===== config.mk =====
export PLATFORM = ihp-sg13g2
export DESIGN_NAME = systolic_feed_controller_flat
export DESIGN_NICKNAME = d
export VERILOG_FILES = /design/src/rtl/systolic_feed_if.sv /design/src/rtl/systolic_feed_controller.sv /design/src/flat_wrapper.sv
export SDC_FILE = /design/constraint.sdc
export NUM_CORES = 1
export LEC_CHECK = 0
export BUFFER_PORTS_ARGS = -buffer_cell sg13g2_buf_4
export CAP_MARGIN = 20
export CORE_AREA = 18 18 81 84
export CTS_CLUSTER_SIZE = 5
export DETAILED_ROUTE_END_ITERATION = 16
export DIE_AREA = 0 0 99 102
export HOLD_SLACK_MARGIN = 0.12
export PLACE_DENSITY = 0.44
export SLEW_MARGIN = 20
export SYNTH_ARGS = -nofsm -noshare
export SYNTH_HDL_FRONTEND = slang
export SYNTH_SLANG_ARGS = --single-unit

===== constraint.sdc =====
create_clock -name clk -period 2.25 [get_ports clk]
set_input_delay 0.1125 -clock clk [delete_from_list [all_inputs] [get_ports clk]]
set_output_delay 0.1125 -clock clk [all_outputs]
set_load 0.01 [all_outputs]

===== src/rtl/systolic_feed_if.sv =====
// Operand-feed bus between a systolic feed sequencer (master) and its host/memories (slave).
// With ABORT_EN defined the bus also carries abort/aborted.
interface systolic_feed_if #(
    parameter int A_ROWS = 2,
    parameter int A_COLS = 3,
    parameter int B_COLS = 2
);
    localparam int AW = (A_ROWS * A_COLS > 1) ? $clog2(A_ROWS * A_COLS) : 1;
    localparam int BW = (A_COLS * B_COLS > 1) ? $clog2(A_COLS * B_COLS) : 1;

    logic                   start;
    logic                   busy;
    logic                   clear_acc;
    logic [A_ROWS-1:0]      a_rd_en;
    logic [A_ROWS*AW-1:0]   a_addr;
    logic [B_COLS-1:0]      b_rd_en;
    logic [B_COLS*BW-1:0]   b_addr;
    logic                   done;
`ifdef ABORT_EN
    logic                   abort;
    logic                   aborted;

    modport master (
        input  start, abort,
        output busy, clear_acc, a_rd_en, a_addr, b_rd_en, b_addr, done, aborted
    );
    modport slave (
        output start, abort,
        input  busy, clear_acc, a_rd_en, a_addr, b_rd_en, b_addr, done, aborted
    );
`else
    modport master (
        input  start,
        output busy, clear_acc, a_rd_en, a_addr, b_rd_en, b_addr, done
    );
    modport slave (
        output start,
        input  busy, clear_acc, a_rd_en, a_addr, b_rd_en, b_addr, done
    );
`endif
endinterface


===== src/rtl/systolic_feed_controller.sv =====
// Skewed A/B operand-feed sequencer for an output-stationary systolic array.
// Optional feature: define ABORT_EN to add the abort input / aborted pulse.
module systolic_feed_controller #(
    parameter int A_ROWS = 2,
    parameter int A_COLS = 3,
    parameter int B_COLS = 2,
    parameter int PE_LAT = 1
) (
    input  logic           clk,
    input  logic           reset,
    systolic_feed_if.master bus
);
    localparam int AW        = (A_ROWS * A_COLS > 1) ? $clog2(A_ROWS * A_COLS) : 1;
    localparam int BW        = (A_COLS * B_COLS > 1) ? $clog2(A_COLS * B_COLS) : 1;
    localparam int MAX_RC    = (A_ROWS > B_COLS) ? A_ROWS : B_COLS;
    localparam int FEED_LEN  = A_COLS + MAX_RC - 1;
    localparam int DRAIN_LEN = A_ROWS + B_COLS - 2 + PE_LAT;
    // Wide enough for the step count and for every unskewed address sum.
    localparam int CW = $clog2(FEED_LEN + DRAIN_LEN + A_ROWS * A_COLS + A_COLS * B_COLS + 1);

    localparam logic [1:0] S_IDLE  = 2'd0;
    localparam logic [1:0] S_FEED  = 2'd1;
    localparam logic [1:0] S_DRAIN = 2'd2;
    localparam logic [1:0] S_DONE  = 2'd3;

    localparam logic [CW-1:0] FEED_LAST  = CW'(FEED_LEN - 1);
    localparam logic [CW-1:0] DRAIN_LAST = CW'((DRAIN_LEN > 0) ? DRAIN_LEN - 1 : 0);

    logic [1:0]          state;
    logic [CW-1:0]       step;
    logic                active;
    logic                abort_hit;
    logic signed [CW:0]  k;
    logic [CW-1:0]       addr;
    logic [A_ROWS-1:0]    a_en;
    logic [A_ROWS*AW-1:0] a_ad;
    logic [B_COLS-1:0]    b_en;
    logic [B_COLS*BW-1:0] b_ad;

    assign active = (state == S_FEED) || (state == S_DRAIN);

`ifdef ABORT_EN
    logic aborted_q;
    assign abort_hit   = bus.abort && active;
    assign bus.aborted = aborted_q;

    always_ff @(posedge clk) begin
        if (reset) aborted_q <= 1'b0;
        else       aborted_q <= abort_hit;
    end
`else
    assign abort_hit = 1'b0;
`endif

    always_ff @(posedge clk) begin
        if (reset) begin
            state <= S_IDLE;
            step  <= '0;
        end else if (abort_hit) begin
            state <= S_IDLE;
            step  <= '0;
        end else begin
            case (state)
                S_IDLE: begin
                    if (bus.start) begin
                        state <= S_FEED;
                        step  <= '0;
                    end
                end
                S_FEED: begin
                    if (step == FEED_LAST) begin
                        state <= (DRAIN_LEN == 0) ? S_DONE : S_DRAIN;
                        step  <= '0;
                    end else begin
                        step <= step + 1'b1;
                    end
                end
                S_DRAIN: begin
                    if (step == DRAIN_LAST) begin
                        state <= S_DONE;
                        step  <= '0;
                    end else begin
                        step <= step + 1'b1;
                    end
                end
                default: begin
                    state <= S_IDLE;
                    step  <= '0;
                end
            endcase
        end
    end

    // Lane r/c sees inner index k = step - lane; lanes outside 0..A_COLS-1 stay idle with address 0.
    always_comb begin
        a_en = '0;
        a_ad = '0;
        b_en = '0;
        b_ad = '0;
        k    = '0;
        addr = '0;
        if (state == S_FEED) begin
            for (int r = 0; r < A_ROWS; r++) begin
                k = $signed({1'b0, step}) - $signed((CW+1)'(r));
                if (k >= 0 && k < $signed((CW+1)'(A_COLS))) begin
                    a_en[r]          = 1'b1;
                    addr             = CW'(r * A_COLS) + CW'(k);
                    a_ad[r*AW +: AW] = addr[AW-1:0];
                end
            end
            for (int c = 0; c < B_COLS; c++) begin
                k = $signed({1'b0, step}) - $signed((CW+1)'(c));
                if (k >= 0 && k < $signed((CW+1)'(A_COLS))) begin
                    b_en[c]          = 1'b1;
                    addr             = CW'(k) * CW'(B_COLS) + CW'(c);
                    b_ad[c*BW +: BW] = addr[BW-1:0];
                end
            end
        end
    end

    assign bus.busy      = active;
    assign bus.clear_acc = (state == S_FEED) && (step == '0);
    assign bus.done      = (state == S_DONE);
    assign bus.a_rd_en   = a_en;
    assign bus.a_addr    = a_ad;
    assign bus.b_rd_en   = b_en;
    assign bus.b_addr    = b_ad;
endmodule

===== src/flat_wrapper.sv =====
// flat-port wrapper written by rule: the top's interface ports become plain ports
module systolic_feed_controller_flat 
#(
    parameter int A_ROWS = 2,
    parameter int A_COLS = 3,
    parameter int B_COLS = 2,
    parameter int PE_LAT = 1
)
  (clk, reset, bus_start, bus_busy, bus_clear_acc, bus_a_rd_en, bus_a_addr, bus_b_rd_en, bus_b_addr, bus_done);
  systolic_feed_if #(.A_ROWS(A_ROWS), .A_COLS(A_COLS), .B_COLS(B_COLS)) bus_i ();
  input  logic clk;
  input  logic reset;
  input wire logic [$bits(bus_i.start)-1:0] bus_start;
  output wire logic [$bits(bus_i.busy)-1:0] bus_busy;
  output wire logic [$bits(bus_i.clear_acc)-1:0] bus_clear_acc;
  output wire logic [$bits(bus_i.a_rd_en)-1:0] bus_a_rd_en;
  output wire logic [$bits(bus_i.a_addr)-1:0] bus_a_addr;
  output wire logic [$bits(bus_i.b_rd_en)-1:0] bus_b_rd_en;
  output wire logic [$bits(bus_i.b_addr)-1:0] bus_b_addr;
  output wire logic [$bits(bus_i.done)-1:0] bus_done;
  assign bus_i.start = bus_start;
  assign bus_busy = bus_i.busy;
  assign bus_clear_acc = bus_i.clear_acc;
  assign bus_a_rd_en = bus_i.a_rd_en;
  assign bus_a_addr = bus_i.a_addr;
  assign bus_b_rd_en = bus_i.b_rd_en;
  assign bus_b_addr = bus_i.b_addr;
  assign bus_done = bus_i.done;
  systolic_feed_controller #(.A_ROWS(A_ROWS), .A_COLS(A_COLS), .B_COLS(B_COLS), .PE_LAT(PE_LAT)) u_core (.clk(clk), .reset(reset), .bus(bus_i));
endmodule

; Yosys cells after proc, flatten, opt, wreduce, memory -nomap -nowiden
; Cells that the tools add are included.
[word_totals]
reg_bits = 7
input_bits = 3
out_inout_bits = 19
elab_cells = 42
[classes]
n_addsub = 4
n_lt_le_gt_ge = 4
n_eq_ne = 8
n_mux = 17
n_reduce_logical = 7
[ops]
columns = cell, count
row1 = 5-bit 2-to-1 mux, 3
row2 = 5-bit one-hot mux with 3 select lines, 1
row3 = 3-bit 2-to-1 mux, 4
row4 = 6-bit 2-to-1 mux, 2
row5 = "5-bit by 2-bit equality test with 1-bit output, second input constant", 2
row6 = 2-bit 2-to-1 mux, 4
row7 = "6-bit by 1-bit greater-or-equal comparator with 1-bit output, second input constant", 1
row8 = "6-bit by 3-bit < comparator with 1-bit output, second input constant", 1
row9 = "2-bit inequality test, second input constant", 3
row10 = 2-bit one-hot mux with 3 select lines, 1
row11 = "5-bit by 1-bit subtractor with 6-bit output, second input constant", 1
row12 = "5-bit by 1-bit adder with 5-bit output, second input constant", 1
row13 = "5-bit by 1-bit greater-or-equal comparator with 1-bit output, second input constant", 1
row14 = 5-bit zero test, 1
row15 = "5-bit by 2-bit < comparator with 1-bit output, second input constant", 1
row16 = "2-bit equality test, second input constant", 2
row17 = "3-bit by 2-bit adder with 3-bit output, second input constant", 1
row18 = "3-bit adder, first input constant", 1
row19 = 1-bit logical AND, 3
row20 = 3-bit AND reduction, 1
row21 = "2-bit by 1-bit equality test with 1-bit output, second input constant", 1
row22 = 2-bit zero test, 1
row23 = 1-bit 2-to-1 mux, 2
row24 = 1-bit logical OR, 1

; Longest topological paths before layout
; Gate-level depths: netlist (run 1).
[depth]
depth_word = 5
ltp_mapped = 6
mapped_depth_nobuf = 4

; Worst setup path before layout (run 1)
; Ideal clock, no wire load.
[synth_timing]
kind = register to output
startpoint = register u_core.state[0]
endpoint = output bus_a_addr[4]
t_arrival_ps = 880
t_required_ps = 2138
setup_slack_ps = 1257
stages_incl_launch_ff = 7
n_path_buf = 2
cell_sequence = dfrbpq_1 buf_8 nor2b_2 and2_1 and2_1 nor2b_1 buf_1
[synth_between]
elab_chain_len = 2
[synth_lines]
columns = element, line_no
row1 = from (decl), systolic_feed_controller.sv:29  ; logic [1:0] state;
row2 = from (signal assigned), systolic_feed_controller.sv:72  ; state <= (DRAIN_LEN == 0) ? S_DONE : S_DRAIN;
row3 = 2-bit by 1-bit equality test with 1-bit output, systolic_feed_controller.sv:102  ; if (state == S_FEED) begin
row4 = 6-bit 2-to-1 mux, systolic_feed_controller.sv:102
row5 = to (decl), flat_wrapper.sv:17  ; output wire logic [$bits(bus_i.a_addr)-1:0] bus_a_addr;
; No other way between the ends.

; Worst setup path in the final report (run 1)
[layout_timing]
startpoint = register u_core.step[3]
endpoint = output bus_a_addr[0]
[layout_between]
elab_chain_len = 4
[layout_lines]
columns = element, line_no
row1 = from (decl), systolic_feed_controller.sv:30  ; logic [CW-1:0] step;
row2 = from (signal assigned), systolic_feed_controller.sv:75  ; step <= step + 1'b1;
row3 = from (signal assigned), systolic_feed_controller.sv:83  ; step <= step + 1'b1;
row4 = 5-bit by 1-bit greater-or-equal comparator with 1-bit output / 5-bit by 2-bit < comparator with 1-bit output (equally long branches), systolic_feed_controller.sv:105  ; if (k >= 0 && k < $signed((CW+1)'(A_COLS))) begin
row5 = 1-bit logical AND *, systolic_feed_controller.sv:105
row6 = 3-bit 2-to-1 mux *, systolic_feed_controller.sv:105
row7 = 6-bit 2-to-1 mux *, systolic_feed_controller.sv:102
; Mark *: on every way between the ends. The rest lies on a longest branch, timed or not.

==> results of run 1 <==
[per-layer routing]
metal	GRT usage, %	up-vias	wire (µm)
Metal1	-	284	-
Metal2	7.757	231	1042
Metal3	5.128	9	985
Metal4	0	0	20
Metal5	0	-	0
[stage by stage]
step | std cells | utilization [%] | power (W)
2_1_floorplan | 83 | - | 0.0002155
3_3_place_gp | 94 | 31.04 | 0.0002388
3_5_place_dp | 94 | 31.04 | 0.0002380
4_1_cts | 99 | 32.26 | 0.0002958
5_1_grt | 99 | 32.26 | 0.0003109
6_report | 99 | 32.26 | 0.0002922
[cell usage in the layout (no fill, tap or decap), drive strengths merged, types with 4 or more instances in the layout]
master	netlist	routed
dfrbpq	7	7
nor2	7	7
a21oi	4	4
and2	6	6
buf	13	27
inv	3	4
tiehi	1	7
nor2b	4	4
nand2b	5	5
nand2	5	5
[worst paths after layout]
| path | start | endpoint | slack [ns] | cells past startpoint |
|---|---|---|---|---|
| max reg2reg | u_core.state[1] | u_core.step[3] | 1.19 | 5 |
| min reg2reg | u_core.step[4] | u_core.step[4] | 0.34 | 2 |
| min | bus_start | u_core.step[0] | 0.21 | 4 |
| max | u_core.step[3] | bus_a_addr[0] | 1.05 | 5 |
[cell type report]
| class | count | share of cell area [%] |
|---|---|---|
| multi-input combinational | 51 | 39.27 |
| sequential | 7 | 26.51 |
| clock buffer | 3 | 2.104 |
| inverter | 3 | 1.262 |
| timing repair buffer | 25 | 25.39 |
| clock inverter | 1 | 0.4208 |
| tie | 9 | 5.049 |
[flip-flops by register name, summed over array words and instances (netlist names)]
name	cells
u_core.step	5
u_core.state	2
[report_power, final]
| part | internal, W | total (W) | switching (W) |
|---|---|---|---|
| clock network | 0.0000276 | 0.0000562 | 0.0000284 |
| registers | 0.000173 | 0.000175 | 0.00000158 |
| logic | 0.0000301 | 0.0000612 | 0.0000311 |
| total | 0.000231 | 0.000292 | 0.0000611 |
[kinds of logic after synthesis]
family | Yosys count
flops | 7
buf+inv | 16
other cells | 2
compound gates | 9
xor+xnor | 2
simple gates | 39
mux | 1
[worst max-delay path: cells and delay by family (launching register included)]
kind                   cells  cell delay (ns)
AND/OR/NAND/NOR            4             0.60
buffers and inverters      1             0.14
flip-flops                 1             0.21
==> results.cfg, run 1 <==
[outcome]
outcome = completed

[timing]
slew_violations = 0
drv_fanout = 0
worstMarginPinSlew_ns = 0.2728
fmax_ghz = 0.8322
rsz0062_at_grt = false
max_slew_margin_pct = 89.12
clock_skew_ns = 0.001452
hold_viol_final = 0
timing.hold.ws_ns = 0.2148
finalSetupViolations = 0
fin_crit_ns = 1.202
fin_setup_tns_ns = 0
fin_crit_sh_pct = 53.41
setup_slack_ns = 1.048

[logic_synthesis]
synth_xor_area_share_pct = 2.868
ys_top_cells_by_area = dfrbpq_1 (34%), buf_1 (6.5%), and2_1 (5.4%)
yosys_warnings = 1
synth.ff_latch_count = 7
ys_seq_area_share_pct = 33.87
synth_comb_area_leader = simple AND/OR/NAND/NOR gates
syn_inst = 76
netlist_area_um2 = 1012
synth_top_cell_by_area = dfrbpq_1
synth_compound_area_share_pct = 8.954
ys.flop_type = dfrbpq_1
synth_simple_gate_area_share_pct = 36.56
synth_top_cells_by_count = buf_1 (9), dfrbpq_1 (7), and2_1 (6), nor2_1 (6)
muxShareOfSynthArea_pct = 1.792
synth_cell_type_count = 29
synth.most_common_cell = buf_1
synth_top_area_share_pct = 33.87
synth_area_per_cell_um2 = 13.32

[cells_and_area]
final_nets = 103
syn2layout_area_growth_pct = 27.78
multi_input_area_um2 = 508.0
n_antenna_cell = 0
num-fill-cells = 277
fin_area_um2 = 1294
regArea_um2 = 342.9
drive_gt1_share_pct = 26.26

[routing]
wl_per_cell_um = 20.69
drtIter0Drc = 51
drcViolationCount = 0
avgViaCountPerCell = 5.293
vias = 524
dr.pass1.iters = 4
final_antenna_net_count = 0
wirelength_um = 2048

[clocking]
cts_buffers = 3
cts_buffer_depth = 2
cts_sinks = 7
htree_num_levels = 1
cts_resized = 0
cts-root-buf = buf_2
clk_pin_slew_ns = 0.05
clk_latency_ns = 0.15
cts_setup_buffers = 0
cts_tree = done
ctsHoldBuffers = 1

[setup_path]
cpMostUsedCell = and2_1
critPathKind = reg -> out
path_max_fanout = 5
cp_slowest_stage_delay_ns = 0.21
crit_path_start_kind = flop
cp-end-kind = output pin
worst_ep_arrival_time_ns = 1.09
path_cells = nor3_2 > and2_1 > and2_1 > nor2b_1 > buf_4
critPathSlowestCell = dfrbpq_1
crit_required_ns = 2.14

[placed_design]
port_buffers = 19
dp_slack_ns = 1.212
gp_congestion = 0.4711
dp_hpwl_um = 1654
placed_cell_area_um2 = 1245

[min_path]
hp-class = in -> reg

[flow_run]
cap_viol_max_count = 0

[floorplan]
fp.coreArea_um2 = 4010
core.rowCount = 17
tap_cells = 0
die-area_um2 = 10100
ios = 22
die_w_um = 99
start_util_pct = 25.25
die_h_um = 102

[global_routing]
grt_util_all_layers_pct = 3.160
antenna_found_initial = 0
grt_pass1_wl_um = 3412
grt_max_degree = 9
grt_pass1_vias = 560
gr-total-overflow = 0

[power]
peakVddDrop_mv = 1.455
p_leak_nw = 175.9
power.density_nw_per_um2 = 225.9
Note: power is estimated with default switching activity, not from simulation.
==> inputs of run 2 (changes only) <==
ABC_AREA = 1   (was not set)
PLACE_DENSITY = 0.42   (was 0.44)
clock period = 1.2 ns   (was 2.25 ns; I/O delays follow)
==> results.cfg, run 2 <==
[floorplan]
start_util_pct = 24.07
die-area_um2 = 10100
ios = 22
fp.coreArea_um2 = 4010
die_h_um = 102
tap_cells = 0
core.rowCount = 17
die_w_um = 99

[logic_synthesis]
ys.flop_type = dfrbpq_1
synth.most_common_cell = nor2_1
synth.ff_latch_count = 7
netlist_area_um2 = 965.3
synth_top_cells_by_count = nor2_1 (14), nand2_1 (12), inv_1 (11), buf_1 (9)
yosys_warnings = 1
ys_top_cells_by_area = dfrbpq_1 (36%), nor2_1 (11%), nand2_1 (9.0%)
synth_cell_type_count = 16
synth_top_cell_by_area = dfrbpq_1
ys_seq_area_share_pct = 35.53
synth_top_area_share_pct = 35.53
synth_area_per_cell_um2 = 11.36
syn_inst = 85

[timing]
fin_crit_ns = 1.083
drv_fanout = 0
max_slew_margin_pct = 91.71
slew_violations = 0
worstMarginPinSlew_ns = 0.2078
clock_skew_ns = 0.005768
finalSetupViolations = 0
fin_setup_tns_ns = 0
timing.hold.ws_ns = 0.2240
hold_viol_final = 0
fmax_ghz = 0.9230
setup_slack_ns = 0.1166
fin_crit_sh_pct = 90.28

[setup_path]
critPathSlowestCell = dfrbpq_2
cp_slowest_stage_delay_ns = 0.22
cp-end-kind = output pin
path_cells = nor2b_2 > nand3_1 > buf_4 > buf_1 > nor3_1 > buf_4
r2r-end = u_core.step[4]
crit_required_ns = 1.14
cpMostUsedCell = buf_4
critPathKind = reg -> out
reg2reg_depth = 6
crit_path_start_kind = flop
path_max_fanout = 6
path_buf_inv = 3
r2r-start = u_core.step[0]
worst_ep_arrival_time_ns = 1.02
critPathTopFamily = simple AND/OR/NAND/NOR gates
r2r_slack_ns = 0.32

[clocking]
cts-root-buf = buf_2
htree_num_levels = 1
clk_latency_ns = 0.15
cts_sinks = 7
cts_tree = done
clk_pin_slew_ns = 0.05
cts_buffer_depth = 2
cts_buffers = 3

[routing]
drcViolationCount = 0
drtIter0Drc = 35
dr.pass1.iters = 3
final_antenna_net_count = 0
vias = 529
wl_per_cell_um = 18.43
wirelength_um = 2046
avgViaCountPerCell = 4.766

[global_routing]
grt_pass1_wl_um = 3240
grt_pass1_vias = 529
antenna_found_initial = 0
gr-total-overflow = 0
grt_util_all_layers_pct = 3.045
grt_max_degree = 8

[min_path]
holdCritStartpoint = bus_start
hp-class = in -> reg
min_delay_path_depth = 5
hold_path_end = u_core.step[0]

[cells_and_area]
drive_gt1_share_pct = 27.03
final_cell_mix = buf_4 (20), nor2_1 (14), inv_1 (12), nand2_1 (12), nor2b_1 (8)
layout_commonest_cell = buf_4
top_register = u_core.step
num-fill-cells = 286
largest_reg_flops = 5
final_nets = 115
n_antenna_cell = 0
fin_cells = 111
regArea_um2 = 344.7
largestRegisters = u_core.step: 5 flops, u_core.state: 2 flops
syn2layout_area_growth_pct = 36.84
multi_input_area_um2 = 489.9

[placed_design]
dp_hpwl_um = 1682
place_inst = 103
port_buffers = 19
dp_slack_ns = 0.1466
gp_congestion = 0.4680

[power]
p_int_w = 0.0005311
peakVddDrop_mv = 4.637
p_leak_nw = 172.1
switching_share_pct = 27.97
power.density_nw_per_um2 = 558.3
power.total_w = 0.0007375
p_switching_w = 0.0002063
power_frac_comb_pct = 35.4
p_clk_share_pct = 14.7
p_seq_share_pct = 49.9

[flow_run]
cap_viol_max_count = 0

[outcome]
outcome = completed
[run 2: changes by cell type in the layout (fill, tap and decap cells not counted), sizes merged, moves of 2 or more]
| cell | previous run | this run |
|---|---|---|
| nor2 | 7 | 15 |
| nor2b | 4 | 9 |
| nor4 | 3 | 0 |
| a21oi | 4 | 6 |
| a22oi | 2 | 0 |
| nor3 | 3 | 9 |
| inv | 4 | 12 |
| and2 | 6 | 0 |
| nand2b | 5 | 0 |
| o21ai | 2 | 0 |
| nand2 | 5 | 14 |
[run 2: power by group through the flow]
stage	sequential, W	clock [W]	combinational, W
final	0.000368	0.000109	0.000261
after global routing	0.000370	0.000131	0.000288
after CTS	0.000366	0.000116	0.000251
after detailed placement	0.000371	0	0.000247
after global placement	0.000372	0	0.000248
after floorplan	0.000366	0	0.000141
[run 2: how the worst max path moves through the flow]
stage,startpoint,endpoint,slack [ns],cells past startpoint
final,u_core.state[0],bus_clear_acc,0.12,6
after global routing,u_core.state[0],bus_clear_acc,-0.006,6
after CTS,u_core.state[0],bus_clear_acc,-0.02,5
after detailed placement,u_core.state[0],bus_b_addr[1],0.15,4
after global placement,u_core.state[0],bus_a_addr[4],0.18,4
after floorplan,u_core.state[0],bus_a_addr[4],0.22,4
[run 2: layer usage]
metal	vias to the layer above	share of wire (%)	track usage, %	wire length [µm]
Metal5	-	0	0	0
Metal4	0	0	0	0
Metal3	0	45	4.757	928
Metal2	229	55	7.710	1118
Metal1	300	-	-	-
[run 2: stage by stage]
| stage | util, % | cell area, µm² |
|---|---|---|
| after floorplan | - | 1016 |
| final | 32.94 | 1321 |
| after detailed placement | 30.77 | 1234 |
| after global routing | 32.94 | 1321 |
| after CTS | 32.17 | 1290 |
| after global placement | 30.77 | 1234 |
[run 2: tightest hold or removal path, stage by stage]
cell and delay, ns:
buf_4 0.06, nor2_1 0.03, nand2_2 0.06, a21oi_1 0.06, nor2b_1 0.06
[run 2: cells by family (layout without fill, tap and decap cells)]
family | Yosys count | after routing | share of synthesized area (%)
and+or+nand+nor | 49 | 49 | 42.86
buffers and inverters | 20 | 39 | 12.97
DFF | 7 | 7 | 35.53
AOI/OAI and AO/OA | 6 | 6 | 5.639
other | 2 | 9 | 1.504
xor gates and xnor gates | 1 | 1 | 1.504
[run 2: final cells by class]
class                      instances  share of cell area, %
clock buffer                       3                  2.060
clock inverter                     1                 0.4121
sequential                         7                  26.10
multi-input combinational         56                  37.09
timing repair buffer              24                  24.86
tie                                9                  4.945
inverter                          11                  4.533
[run 2: repair_timing]
action	in CTS	in global routing
setup buffers	0	3
hold endpoints to repair	3	0
hold buffers	1	0
pin swaps	0	1
setup endpoints to repair	3	12
gates resized for setup	1	1
==> inputs of run 3 (changes only) <==
MAX_ROUTING_LAYER = Metal4   (was not set)
==> results.cfg, run 3 (synthesized netlist as in run 2, its figures left out) <==
[global_routing]
metal2_usage_pct = 7.757
use_metal3_pct = 4.757
grt_max_degree = 8
grt_pass1_wl_um = 3254
gr-total-overflow = 0
grt_pass1_vias = 538
antenna_found_initial = 0
busiest_layer = Metal2
grt_util_all_layers_pct = 4.219
use_metal4_pct = 0

[clocking]
clk_latency_ns = 0.15
cts-root-buf = buf_2
cts_buffers = 3
cts_sinks = 7
clk_pin_slew_ns = 0.05
htree_num_levels = 1
cts_tree = done
cts_buffer_depth = 2

[min_path]
hp-class = in -> reg
min_delay_path_depth = 5
holdCritStartpoint = bus_start
hold_path_end = u_core.step[0]

[power]
p_leak_nw = 172.1
peakVddDrop_mv = 4.676
power.density_nw_per_um2 = 557.8

[placed_design]
gp_congestion = 0.5775
port_buffers = 19
place_inst = 103
placed_cell_area_um2 = 1234
dp_hpwl_um = 1682

[cells_and_area]
top_register = u_core.step
n_antenna_cell = 0
largestRegisters = u_core.step: 5 flops, u_core.state: 2 flops
layout_commonest_cell = buf_4
largest_reg_flops = 5
fin_area_um2 = 1321
num-fill-cells = 286
syn2layout_area_growth_pct = 36.84
final_cell_mix = buf_4 (20), nor2_1 (14), inv_1 (12), nand2_1 (12), nor2b_1 (8)
fin_cells = 111
final_util_pct = 32.94
multi_input_area_um2 = 489.9
regArea_um2 = 344.7
final_nets = 115
drive_gt1_share_pct = 27.03

[routing]
dr_wl_metal3_um = 925
drtIter0Drc = 47
wl_per_cell_um = 18.48
vias = 530
avgViaCountPerCell = 4.775
dr.pass1.iters = 4
metal2Wirelength_um = 1101
drcViolationCount = 0
wl_metal4_um = 25
wirelength_um = 2051
final_antenna_net_count = 0

[floorplan]
ios = 22
die_w_um = 99
tap_cells = 0
fp.coreArea_um2 = 4010
die-area_um2 = 10100
start_util_pct = 24.07
die_h_um = 102
core.rowCount = 17

[timing]
clock_skew_ns = 0.006976
fin_crit_ns = 1.083
hold_viol_final = 0
slew_violations = 0
drv_fanout = 0
timing.hold.ws_ns = 0.2251
fmax_ghz = 0.9234
finalSetupViolations = 0
worstMarginPinSlew_ns = 0.2108
max_slew_margin_pct = 91.59
fin_crit_sh_pct = 90.25

[setup_path]
r2r-start = u_core.step[0]
crit_path_start_kind = flop
cp-end-kind = output pin
r2r-end = u_core.step[4]
critPathKind = reg -> out
path_max_fanout = 6
worst_ep_arrival_time_ns = 1.02
reg2reg_depth = 6
crit_required_ns = 1.14
r2r_slack_ns = 0.32

[outcome]
outcome = completed

[flow_run]
cap_viol_max_count = 0
[run 3: cell counts in the layout (fill, tap and decap cells not counted)]
No cell type changed its count.
[run 3: per-stage QoR]
stage | TNS (ns) | setup WS [ns] | power, W
2_1_floorplan | 0 | 0.2239 | 0.0005072
3_3_place_gp | 0 | 0.1786 | 0.0006197
3_5_place_dp | 0 | 0.1466 | 0.0006182
4_1_cts | -0.04023 | -0.01832 | 0.0007339
5_1_grt | -0.006139 | -0.006139 | 0.0007882
6_report | 0 | 0.1171 | 0.0007368
[run 3: layer usage]
metal	vias to the layer above	share of wire (%)
Metal4	0	1.2
Metal1	300	-
Metal3	2	45
Metal2	228	54
Metal5	-	0
[run 3: how the worst max path moves through the flow]
stage / startpoint / end / cells after the start
3_3_place_gp: u_core.state[0] / bus_a_addr[4] / 4
5_1_grt: u_core.state[0] / bus_clear_acc / 6
4_1_cts: u_core.state[0] / bus_clear_acc / 5
3_5_place_dp: u_core.state[0] / bus_b_addr[1] / 4
2_1_floorplan: u_core.state[0] / bus_a_addr[4] / 4
6_report: u_core.state[0] / bus_clear_acc / 6
[run 3: area by class of cell]
class	count	share of cell area, %
inverter	11	4.533
sequential	7	26.10
clock inverter	1	0.4121
tie	9	4.945
multi-input combinational	56	37.09
clock buffer	3	2.060
timing repair buffer	24	24.86
[run 3: power breakdown]
part	total [W]	switching [W]	internal, W
combinational	0.000260	0.000128	0.000133
sequential	0.000368	0.0000214	0.000346
clock	0.000109	0.0000567	0.0000519
total	0.000737	0.000206	0.000531
[run 3: worst max-delay path, stage by stage (launching register included)]
cell and delay (ns):
dfrbpq_2 0.22, nor2b_2 0.14, nand3_1 0.10, buf_4 0.10
buf_1 0.09, nor3_1 0.10, buf_4 0.13
[run 3: repair_timing]
item | CTS | global route
hold buffers | 1 | 0
setup buffers | 0 | 3
pin swaps | 0 | 1
endpoints found under the setup margin | 3 | 12
gates cloned | 0 | 0
gates resized for setup | 1 | 1
hold endpoints to repair | 3 | 0
